==> src/rtl/fifo_pkg.sv <==
// fifo_pkg: shared helpers for the asynchronous FIFO pointer controllers.
// Gray/binary conversions work on a fixed maximum width; callers zero-extend
// narrower pointers and truncate the result, which leaves the value unchanged
// because zero upper bits do not disturb either conversion.
package fifo_pkg;

    localparam int PTR_W_MAX = 32;

    // Pointer width including the wrap bit for a given power-of-two depth
    function automatic int ptr_size(input int depth);
        return $clog2(depth) + 1;
    endfunction

    function automatic logic [PTR_W_MAX-1:0] bin2gray(input logic [PTR_W_MAX-1:0] bin);
        return bin ^ (bin >> 1);
    endfunction

    function automatic logic [PTR_W_MAX-1:0] gray2bin(input logic [PTR_W_MAX-1:0] gray);
        logic [PTR_W_MAX-1:0] bin;
        logic                 acc;
        bin = '0;
        acc = 1'b0;
        for (int i = PTR_W_MAX - 1; i >= 0; i--) begin
            acc    = acc ^ gray[i];
            bin[i] = acc;
        end
        return bin;
    endfunction

endpackage

==> src/rtl/fifo_gray2bin.sv <==
// fifo_gray2bin: combinational Gray-to-binary conversion (XOR prefix from the MSB).
// Shared by the write- and read-side pointer controllers.
module fifo_gray2bin #(
    parameter int W = 4
) (
    input  logic [W-1:0] gray,
    output logic [W-1:0] bin
);

    // Each binary bit is the XOR of all Gray bits at or above its position
    always_comb begin
        bin = '0;
        bin[W-1] = gray[W-1];
        for (int i = W - 2; i >= 0; i--) begin
            bin[i] = bin[i+1] ^ gray[i];
        end
    end

endmodule

==> src/rtl/fifo_wr_ctrl.sv <==
// fifo_wr_ctrl: write-side pointer controller of the asynchronous FIFO.
// Drives memory write enable/address, publishes a registered Gray write
// pointer, and derives FULL / FILL_LEVEL from the synchronized Gray read
// pointer. Optional almost-full flag: define FIFO_WR_ALMOST_FULL_EN.
module fifo_wr_ctrl
    import fifo_pkg::*;
#(
    parameter int MEM_DEPTH = 8,
    parameter int PTR_SIZE  = ptr_size(MEM_DEPTH),
    parameter int AF_LEVEL  = MEM_DEPTH - 2
) (
    input  logic                CLK,
    input  logic                RST,
    input  logic                W_INC,
    input  logic [PTR_SIZE-1:0] R_PTR_SYNC,
    output logic                W_EN,
    output logic [PTR_SIZE-2:0] W_ADDR,
    output logic [PTR_SIZE-1:0] W_PTR_GRAY,
    output logic                FULL,
    output logic [PTR_SIZE-1:0] FILL_LEVEL,
    output logic                ALMOST_FULL
);

    // Reject configurations the pointer arithmetic cannot support
    if (MEM_DEPTH < 4 || (MEM_DEPTH & (MEM_DEPTH - 1)) != 0 || AF_LEVEL > MEM_DEPTH) begin : g_bad_cfg
        $error("fifo_wr_ctrl: MEM_DEPTH must be a power of two >= 4 and AF_LEVEL <= MEM_DEPTH");
    end

    logic [PTR_SIZE-1:0] wbin;
    logic [PTR_SIZE-1:0] wbin_next;
    logic [PTR_SIZE-1:0] gray_next;
    logic [PTR_SIZE-1:0] rbin;
    logic [PTR_SIZE-1:0] level_next;
    logic                full_next;

    fifo_gray2bin #(
        .W(PTR_SIZE)
    ) u_rptr_g2b (
        .gray(R_PTR_SYNC),
        .bin (rbin)
    );

    assign W_EN   = W_INC & ~FULL;
    assign W_ADDR = wbin[PTR_SIZE-2:0];

    // Next pointer, its Gray form, and the flags derived against the read pointer
    always_comb begin
        wbin_next  = wbin + {{(PTR_SIZE-1){1'b0}}, W_EN};
        gray_next  = PTR_SIZE'(bin2gray(PTR_W_MAX'(wbin_next)));
        // Full: write pointer one lap ahead of read pointer (top two Gray bits inverted)
        full_next  = (gray_next == {~R_PTR_SYNC[PTR_SIZE-1:PTR_SIZE-2], R_PTR_SYNC[PTR_SIZE-3:0]});
        level_next = wbin_next - rbin;
    end

    // Pointer and status registers; reset overrides any same-cycle write
    always_ff @(posedge CLK) begin
        if (RST) begin
            wbin       <= '0;
            W_PTR_GRAY <= '0;
            FULL       <= 1'b0;
            FILL_LEVEL <= '0;
        end else begin
            wbin       <= wbin_next;
            W_PTR_GRAY <= gray_next;
            FULL       <= full_next;
            FILL_LEVEL <= level_next;
        end
    end

`ifdef FIFO_WR_ALMOST_FULL_EN
    // Almost-full registered with the same timing as FULL
    always_ff @(posedge CLK) begin
        if (RST) begin
            ALMOST_FULL <= 1'b0;
        end else begin
            ALMOST_FULL <= (level_next >= PTR_SIZE'(AF_LEVEL));
        end
    end
`else
    assign ALMOST_FULL = 1'b0;
`endif

endmodule
==> config.mk <==
export PLATFORM = asap7
export DESIGN_NAME = fifo_wr_ctrl
export DESIGN_NICKNAME = d
export VERILOG_FILES = /design/src/rtl/fifo_pkg.sv /design/src/rtl/fifo_gray2bin.sv /design/src/rtl/fifo_wr_ctrl.sv
export SDC_FILE = /design/constraint.sdc
export NUM_CORES = 1
export LEC_CHECK = 0
export ABC_AREA = 1
export ABC_CLOCK_PERIOD_IN_PS = 230
export BUFFER_PORTS_ARGS = -buffer_cell BUFx4_ASAP7_75t_R
export CAP_MARGIN = 30
export CORE_MARGIN = 2
export CORE_UTILIZATION = 50
export CORNER = BC
export CTS_BUF_LIST = BUFx4_ASAP7_75t_R BUFx8_ASAP7_75t_R
export CTS_CLUSTER_DIAMETER = 30
export CTS_CLUSTER_SIZE = 12
export DETAILED_ROUTE_END_ITERATION = 10
export HOLD_SLACK_MARGIN = 10.0
export PLACE_DENSITY_LB_ADDON = 0.2
export REMOVE_ABC_BUFFERS = 1
export SLEW_MARGIN = 20
export SYNTH_ARGS = -nofsm -noshare
export SYNTH_HDL_FRONTEND = slang
export SYNTH_SLANG_ARGS = --single-unit
==> constraint.sdc <==
# times in ps, capacitances in fF
create_clock -name CLK -period 230 [get_ports CLK]
set_input_delay 11.5 -clock CLK [delete_from_list [all_inputs] [get_ports CLK]]
set_output_delay 11.5 -clock CLK [all_outputs]
set_load 2 [all_outputs]
==> metrics, run 1 <==
largest net degree at the start of global routing 8; Hold Startpoint RST; final design utilization 67.6%; number of design rule violations left after detail routing 0; Clock Latency Late Sink 36 ps; Critical Path End Type flip-flop; Worst Path Class, Setup reg2reg; clock sink count 12; max-slew violation total from the final report 0; Die Span X approximately 9.2 um; routed via count 828; setup slack of the worst register-to-register path 31 ps; cell type contributing the most total cell area after synthesis DFFHQNx1; hold path cells 4; Tot GR Track Use 3.38%; share of the clock period used by the worst path 86.4%; via count of the first global-routing pass ~820; GP Congestion 0.482; wire length per cell approximately 1.3 um; number of H-tree branching levels 1; number of buffer cells added on primary ports 19; fraction of layout instances using a drive strength above 1 approximately 40%; setup tns final 0 ps; worst slack after detailed placement around 27 ps; root buffer cell BUFx4; die height 9.16 um; share of the synthesized area in the top cell type 26.3%; area of the die 83.9 um2; number of DRC markers in iteration 0 26; Core ar. 24.7 um2; FF+latch count, synth 12; Starting Density 54.0%; endpoint required time on the critical path between 200 and 300 ps; most common flop cell mapped by yosys DFFHQNx1; power after layout 0.000279 W; I/O pins 21; FP Rows 18; half-perimeter wire length after detailed placement 198 um; DRT Pass-1 Iters 2; Cell variety after synth 22; peak supply drop 8.36 mV; Leak Pwr 10.5 nW; fin worst setup slack between 30 and 40 ps; Syn Std Cell Area 13.3 um2; top cells by area in the synthesized netlist DFFHQNx1 (26%), XOR2x2 (12%), NOR2x1 (9.8%); total wire length after detailed routing 219 um; worst r2r path cells 9; maximum root-to-sink buffer count 2; antenna fix cells 0; Hold Path End FILL_LEVEL[2]; via density per instance 5.02; post-synthesis async set-or-reset flop share 0%; peak clock frequency supported by timing just over 5 GHz; path type of the worst min-delay path in2reg; largest clock skew in the final design 1.70 ps; final hold violation count 0; leading cell type in the layout, fill and taps excluded BUFx4; category of the worst setup path launch point flip-flop; Avg Synthesized Cell Area around 0.13 um2; PwrDens 16700 nW/um2; ANT nets after route 0; global-route wire length before repair 375 um; final count of negative-setup-slack endpoints 0; run status finished, final reports clean; TritonCTS clock tree done; number of buffers inserted during clock tree synthesis 3; sequential-to-total area share from yosys stat a little over a quarter; Total Nets Final 139; maxcap violations 0; setup repair after global routing missed its margin false; overflow left after global routing 0; Area Overhead vs Synth 25.2%; number of cells produced by synthesis about 110; CTS clk-pin slew, worst paths 12 ps; final critical-path required period 199 ps; worst-path maximum fanout 4; commonest cells after routing, fill and taps aside BUFx4 (22), INVx1 (17), NOR2x1 (15), DFFHQNx1 (12), XOR2x2 (10); transition time at the pin with the least slew margin 44.1 ps; arrival time reported for the critical path endpoint 226 ps; remaining max-slew budget at the tightest pin approximately 86%; Synth warnings 1; beginning of the worst register-to-register path FULL; Crit Reg-Reg Endpoint FILL_LEVEL[3]
state kept, by name, summed over array words and instances (netlist names):
signal	flops
FULL	1
wbin	3
FILL_LEVEL	4
W_PTR_GRAY	4
cells in the mapped netlist, types with 2 or more instances:
library cell,number
INVx1,17
OA21x2,3
XOR2x1,2
AOI21x1,9
AND2x2,4
NOR2x1,15
NOR2x2,3
NAND2x2,4
DFFHQNx1,12
NAND2x1,8
NOR3x1,4
XOR2x2,10
OAI21x1,6
per-layer routing:
metal | part of all wire [%] | GRT usage (%) | wire (um) | up-vias
M7 | 0 | 0 | 0 | -
M6 | 0 | 0 | 0 | 0
M5 | 4.6 | 1.86 | 10 | 0
M4 | 6.8 | 0.944 | 15 | 8
M3 | 46 | 6.22 | 100 | 35
M2 | 42 | 7.44 | 93 | 425
M1 | - | - | - | 360
worst max-delay path, stage by stage (launching register included):
cell	delay (ps)
DFFHQNx1	48
NAND2x2	22
NOR3x1	25
NAND2x1	22
NOR2x1	14
OAI21x1	16
NAND2x1	9
NOR2x1	10
NOR2x1	14
NOR2x2	7
per-stage QoR:
| step | cell area [um2] | instances | hold slack (ps) |
|---|---|---|---|
| 6_report | 16.7 | 165 | 12.0 |
| 5_1_grt | 16.7 | 165 | 13.5 |
| 4_1_cts | 16.7 | 165 | 11.6 |
| 3_5_place_dp | 16.2 | 159 | 31.3 |
| 3_3_place_gp | 16.2 | 159 | 31.0 |
| 2_1_floorplan | 13.2 | 104 | 6.71 |
how the worst max path moves through the flow:
| stage | cells past startpoint | slack [ps] | startpoint | to |
|---|---|---|---|---|
| 2_1_floorplan | 7 | 35 | FULL | FILL_LEVEL[3] |
| 3_3_place_gp | 7 | 31 | FULL | FILL_LEVEL[3] |
| 3_5_place_dp | 7 | 27 | FULL | FILL_LEVEL[3] |
| 4_1_cts | 7 | 31 | FULL | FILL_LEVEL[3] |
| 5_1_grt | 9 | 24 | FULL | FILL_LEVEL[3] |
| 6_report | 9 | 31 | FULL | FILL_LEVEL[3] |
cell type report:
| class | instances | area [um2] |
|---|---|---|
| inverters | 18 | 0.802 |
| tie cells | 1 | 0.0437 |
| multi-input cells | 73 | 8.82 |
| repair buffers | 22 | 2.16 |
| well taps | 36 | 1.05 |
| fillers | 162 | 7.99 |
| flip-flops and latches | 12 | 3.50 |
| clock buffers | 3 | 0.306 |
what timing repair did:
| action | CTS | global route |
|---|---|---|
| endpoints found under the hold margin | 6 | 0 |
| setup endpoints to repair | 0 | 0 |
| gates resized for setup | 0 | 0 |
| setup buffers | 0 | 0 |
| hold buffers | 3 | 0 |
report_power, final:
part	leakage, nW	switching (W)	internal [W]
Combinational	8.36	0.0000635	0.0000610
Sequential	1.94	0.00000549	0.0000944
Clock	0.228	0.0000235	0.0000312
Total	10.5	0.0000925	0.000187
cells by family (layout without fill, tap and decap cells):
logic type	Yosys count	in the layout	synth area share, %
flip-flops	12	12	26.3
adder cells (fa/ha/maj)	1	1	1.53
AO/OA/AOI/OAI	18	18	15.4
buffers and inverters	20	43	7.22
AND/OR/NAND/NOR	40	40	32.1
XOR/XNOR	14	14	17.2
other	1	1	0.328
Power figures use the tool's default switching activity.
==> inputs of run 2 (changes only) <==
--- a/config.mk
+++ b/config.mk
@@ -22,4 +22,6 @@
 export SLEW_MARGIN = 20
 export SYNTH_ARGS = -nofsm -noshare
 export SYNTH_HDL_FRONTEND = slang
+export SYNTH_HIERARCHICAL = 1
+export SYNTH_MINIMUM_KEEP_SIZE = 0
 export SYNTH_SLANG_ARGS = --single-unit
==> run 2 against run 1 <==
Register-to-register slack got worse by 17 ps; sequential share of layout area shrank 0.98 points; routed wire length increased by 12%; setup slack worse by 17 ps; sequential power fell by 6.9%; clock power rose by 3%; cell count is 8.5% higher; maximum frequency decreased by 8.0%; global-route usage is 0.48 points higher; via count increased by 12%; die area is 1.5% higher; critical endpoint unchanged; largest cell class unchanged; largest power group unchanged.
==> metrics, run 2 <==
run status finished, final reports clean; die height around 9 um; final design utilization 70.2%; final critical-path required period 216 ps; final hold violation count 0; Synth warnings 33; post-CTS setup buffer count 0; busiest layer in global routing M3; number of buffer cells added on primary ports 19; post-synthesis async set-or-reset flop share 0%; cell type contributing the most total cell area after synthesis DFFHQNx1; number of buffers inserted during clock tree synthesis 3; CTS clk-pin slew, worst paths 12 ps; M2 wire length 83 um; Critical Path End Type flip-flop; number of H-tree branching levels 1; number of design rule violations left after detail routing 0; largest clock skew in the final design 1.15 ps; final count of negative-setup-slack endpoints 0; DRT Pass-1 Iters 2; worst-path cell with the longest stage delay DFFHQNx1; top cells by area in the synthesized netlist DFFHQNx1 (26%), AOI21x1 (10%), OAI21x1 (9.4%); routed via count 924; final-layout worst hold slack about 11 ps; peak per-stage delay on the critical path 44 ps; power after layout roughly 0.00024 W; root buffer cell BUFx4; Worst Path Class, Setup reg2reg; most common flop cell mapped by yosys DFFHQNx1; leading registers by flop count FILL_LEVEL (4), W_PTR_GRAY (4), wbin (3); area of the die between 80 and 90 um2; max-slew violation total from the final report 0; M2 layer usage reported by global route 6.99%; number of cells produced by synthesis 114; maxcap violations 0; total wire length after detailed routing 245 um; relative contribution of combinational cells to total power 38.9%; number of DRC markers in iteration 0 10; via density per instance 5.16; category of the worst setup path launch point flip-flop; PwrDens 14000 nW/um2; arrival time reported for the critical path endpoint between 200 and 250 ps; most common cell in the synthesized netlist INVx1; Starting Density 54.9%; leading cell type in the layout, fill and taps excluded BUFx4; TritonCTS clock tree done; endpoint required time on the critical path 258 ps; via count of the first global-routing pass 959; setup repair after global routing missed its margin false; sequential-to-total area share from yosys stat around a quarter; Tot GR Track Use between 3 and 4%; Top Family by Delay on Critical Path simple AND/OR/NAND/NOR gates; routed wl M4 17 um; series of cell instances along the critical path NAND2x2, NAND2x1, NAND2x2, AND2x2, FAx1, FAx1, XNOR2x2, OAI21x1, AOI21x1; remaining max-slew budget at the tightest pin 85.1%; Area Overhead vs Synth 27.9%; peak supply drop 7.29 mV; fraction of layout instances using a drive strength above 1 39.9%; Core ar. 24.9 um2; switching share of power 32.3%; share of the clock period used by the worst path ~94%; routed length on M3 134 um; CTS resizes 0; commonest cells after routing, fill and taps aside BUFx4 (22), INVx1 (21), DFFHQNx1 (12), AOI21x1 (12); clock sink count 12; path type of the worst min-delay path in2reg; share of the synthesized area in the top cell type approximately a quarter; ANT nets after route 0; I/O pins 21; sum of buffers and inverters on the critical path 0; half-perimeter wire length after detailed placement 220 um; Syn Std Cell Area 13.7 um2; GP Congestion 0.498; Clock Latency Late Sink 36 ps; relative contribution of sequential cells to total power 38.1%; Leak Pwr 11.0 nW; worst-path maximum fanout 5; design internal power roughly 0.00017 W; antenna fix cells 0; Die Span X just over 9 um; Switching Power between 0.00007 and 0.00008 W; overflow left after global routing 0; maximum root-to-sink buffer count 2; hold buffer count at cts 5; Total Nets Final 154; FF+latch count, synth 12; proportion of power drawn by the clock network 23.0%; Avg Synthesized Cell Area ~0.12 um2; routing usage on M4 1.92%; largest net degree at the start of global routing 9; FP Rows 18; Commonest cells post-synth INVx1 (21), AOI21x1 (12), DFFHQNx1 (12); Cell variety after synth 25; transition time at the pin with the least slew margin 47.7 ps; wire length per cell about 1.4 um; global-route wire length before repair 430 um; GRT M3 Usage 8.48%; peak clock frequency supported by timing 4.63 GHz
==> run 2: cell count changes after synthesis, sizes merged, moves of 3 or more <==
cell,change
BUF,+4
NAND3,+3
NOR3,-3
AOI21,+3
OAI21,+5
XOR2,-10
NOR2,-4
INV,+6
==> run 2: logic make-up (layout without fill, tap and decap cells) <==
group	count (synthesis)	in the layout	synth area share, %
XOR/XNOR	3	3	3.52
other	1	1	0.320
AO/OA/AOI/OAI	27	27	22.5
adder cells (fa/ha/maj)	2	2	2.99
buffers and inverters	30	59	13.1
flip-flops	12	12	25.6
AND/OR/NAND/NOR	39	39	32.0
==> run 2: worst reg2reg max path: stages (launching register included) <==
cell      delay (ps)
DFFHQNx1          44
NAND2x2           21
NAND2x1           17
NAND2x2           18
AND2x2            19
FAx1              18
FAx1              23
XNOR2x2           28
OAI21x1            8
AOI21x1           12
==> run 2: layout make-up <==
type | instances | area, um2
Clock buffer | 3 | 0.306
Fill cell | 150 | 7.44
Inverter | 24 | 1.20
Multi-Input combinational cell | 71 | 8.34
Sequential cell | 12 | 3.50
Tap cell | 36 | 1.05
Tie cell | 1 | 0.0437
Timing Repair Buffer | 32 | 3.06
==> run 2: path summary, 6_finish.rpt <==
check	depth (start not counted)	slack, ps	to	from
max	9	14	FILL_LEVEL[3]	FULL
min reg2reg	2	60	W_PTR_GRAY[2]	W_PTR_GRAY[3]
max reg2reg	9	14	FILL_LEVEL[3]	FULL
min	5	11	FULL	R_PTR_SYNC[2]
==> run 2: stage by stage <==
| step | worst slack [ps] | TNS (ps) | std cells | area (um2) |
|---|---|---|---|---|
| after detailed placement | 10.7 | 0 | 171 | 16.8 |
| after global routing | 6.75 | 0 | 179 | 17.5 |
| final | 14.0 | 0 | 179 | 17.5 |
| after floorplan | -12.1 | -12.1 | 108 | 13.1 |
| after global placement | 14.8 | 0 | 171 | 16.8 |
| after CTS | 13.4 | 0 | 179 | 17.5 |
==> run 2: power by group through the flow <==
stage	clock network (W)	logic, W	registers, W
floorplan	0	0.0000614	0.0000981
global placement	0	0.0000932	0.0000952
detailed placement	0	0.0000942	0.0000954
CTS	0.0000568	0.0000963	0.0000931
global route	0.0000593	0.0000997	0.0000932
finish	0.0000562	0.0000951	0.0000930
==> run 2: metal layers <==
metal  part of all wire [%]  vias to the layer above
M1                        -                      398
M3                       55                       42
M5                      3.7                        0
M7                        0                        -
M2                       34                      470
M4                      6.9                       14
M6                        0                        0
==> inputs of run 3 (changes only) <==
==> constraint.sdc (replaced) <==
# times in ps, capacitances in fF
create_clock -name CLK -period 230 [get_ports CLK]
set_input_delay 23 -clock CLK [delete_from_list [all_inputs] [get_ports CLK]]
set_output_delay 23 -clock CLK [all_outputs]
set_load 2 [all_outputs]
==> run 3 against run 2 <==
Clock skew is essentially flat; total power up 8.8%; combinational power is 0.9% lower; cell count down 1.7%; register-to-register slack got worse by 2 ps; largest cell class unchanged; highest routed layer unchanged.
==> metrics, run 3 (synthesized netlist as in run 2, its figures left out) <==
PwrDens 15300 nW/um2; wire length per cell 1.39 um; Die Span X 9.23 um; share of the clock period used by the worst path ~95%; setup repair after global routing missed its margin false; Tot GR Track Use 3.73%; remaining max-slew budget at the tightest pin 84.7%; via count of the first global-routing pass roughly 930; final hold violation count 0; leading cell type in the layout, fill and taps excluded BUFx4; number of buffers inserted during clock tree synthesis 3; maximum root-to-sink buffer count 2; FP Rows 18; setup tns final 0 ps; category of the worst setup path launch point flip-flop; maxcap violations 0; overflow left after global routing 0; root buffer cell BUFx4; commonest cells after routing, fill and taps aside BUFx4 (22), INVx1 (21), DFFHQNx1 (12), AOI21x1 (12); CTS clk-pin slew, worst paths ~13 ps; area of the die about 85 um2; number of buffer cells added on primary ports 19; routed via count 924; largest net degree at the start of global routing 9; final instance count without filler cells 176; clock sink count 12; via density per instance 5.25; TritonCTS clock tree done; number of DRC markers in iteration 0 3; half-perimeter wire length after detailed placement 217 um; endpoint required time on the critical path 258 ps; fraction of layout instances using a drive strength above 1 38.6%; leading registers by flop count FILL_LEVEL (4), W_PTR_GRAY (4), wbin (3); final count of negative-setup-slack endpoints 0; Worst Path Class, Setup reg2reg; max-slew violation total from the final report 0; transition time at the pin with the least slew margin 49.0 ps; Leak Pwr 10.9 nW; number of design rule violations left after detail routing 0; largest clock skew in the final design 1.11 ps; Critical Path End Type flip-flop; Area Overhead vs Synth 27.1%; die height 9.23 um; Total Nets Final 150; arrival time reported for the critical path endpoint 246 ps; DRT Pass-1 Iters 2; ANT nets after route 0; Core ar. 24.9 um2; final critical-path required period roughly 220 ps; Clock Latency Late Sink between 30 and 40 ps; peak clock frequency supported by timing 4.59 GHz; peak supply drop 4.86 mV; global-route wire length before repair 412 um; I/O pins 21; antenna fix cells 0; total wire length after detailed routing roughly 250 um; run status finished, final reports clean; GP Congestion 0.502; final design utilization 69.7%; Starting Density a little over half; path type of the worst min-delay path in2reg; Placed Instances 171; number of H-tree branching levels 1; worst-path maximum fanout 5
## run 3: power by group
| part | leakage (nW) | switching [W] | total [W] | internal [W] |
|---|---|---|---|---|
| registers | 1.94 | 0.00000327 | 0.0000927 | 0.0000894 |
| clock network | 0.381 | 0.0000282 | 0.0000787 | 0.0000505 |
| logic | 8.62 | 0.0000507 | 0.0000942 | 0.0000435 |
## run 3: repair_timing
item / in CTS / in global routing
gates resized for setup: 0 / 0
setup buffers: 0 / 0
hold endpoints to repair: 3 / 0
endpoints found under the setup margin: 0 / 0
hold buffers: 1 / 0
## run 3: final timing paths
path | from | endpoint | slack [ps] | cells past startpoint
max | FULL | FILL_LEVEL[3] | 12 | 9
min | RST | FILL_LEVEL[2] | 12 | 3
max reg2reg | FULL | FILL_LEVEL[3] | 12 | 9
min reg2reg | W_PTR_GRAY[3] | W_PTR_GRAY[2] | 61 | 2
## run 3: cell type report
cell class | instances | area, um2
inverters | 24 | 1.20
flip-flops and latches | 12 | 3.50
multi-input cells | 71 | 8.34
clock buffers | 4 | 0.481
tie cells | 1 | 0.0437
repair buffers | 28 | 2.77
well taps | 36 | 1.05
fillers | 144 | 7.55
## run 3: worst max-delay path, stage by stage, from the launching register on
cell and delay [ps]:
DFFHQNx1 44, NAND2x2 21, NAND2x1 17, NAND2x2 18, AND2x2 20, FAx1 18, FAx1 22, XNOR2x2 28
OAI21x1 8, AOI21x1 11
## run 3: per-layer routing
metal / share of wire, % / up-vias / global-route usage [%] / wire length, um
M7: 0 / - / 0 / 0
M6: 0 / 0 / 0 / 0
M5: 5.7 / 0 / 1.99 / 14
M4: 6.9 / 16 / 1.69 / 17
M3: 52 / 38 / 7.85 / 128
M2: 35 / 479 / 6.58 / 85
M1: - / 391 / - / -
## run 3: metrics by stage
stage | setup slack [ps] | total power, W | instance area (um2) | hold WS (ps)
finish | 11.9 | 0.000266 | 17.4 | 11.9
global route | 5.12 | 0.000274 | 17.4 | 11.8
CTS | 11.7 | 0.000267 | 17.4 | 11.4
detailed placement | 2.47 | 0.000190 | 16.8 | 39.7
global placement | 5.99 | 0.000188 | 16.8 | 39.7
floorplan | -12.1 | 0.000160 | 13.1 | 18.2
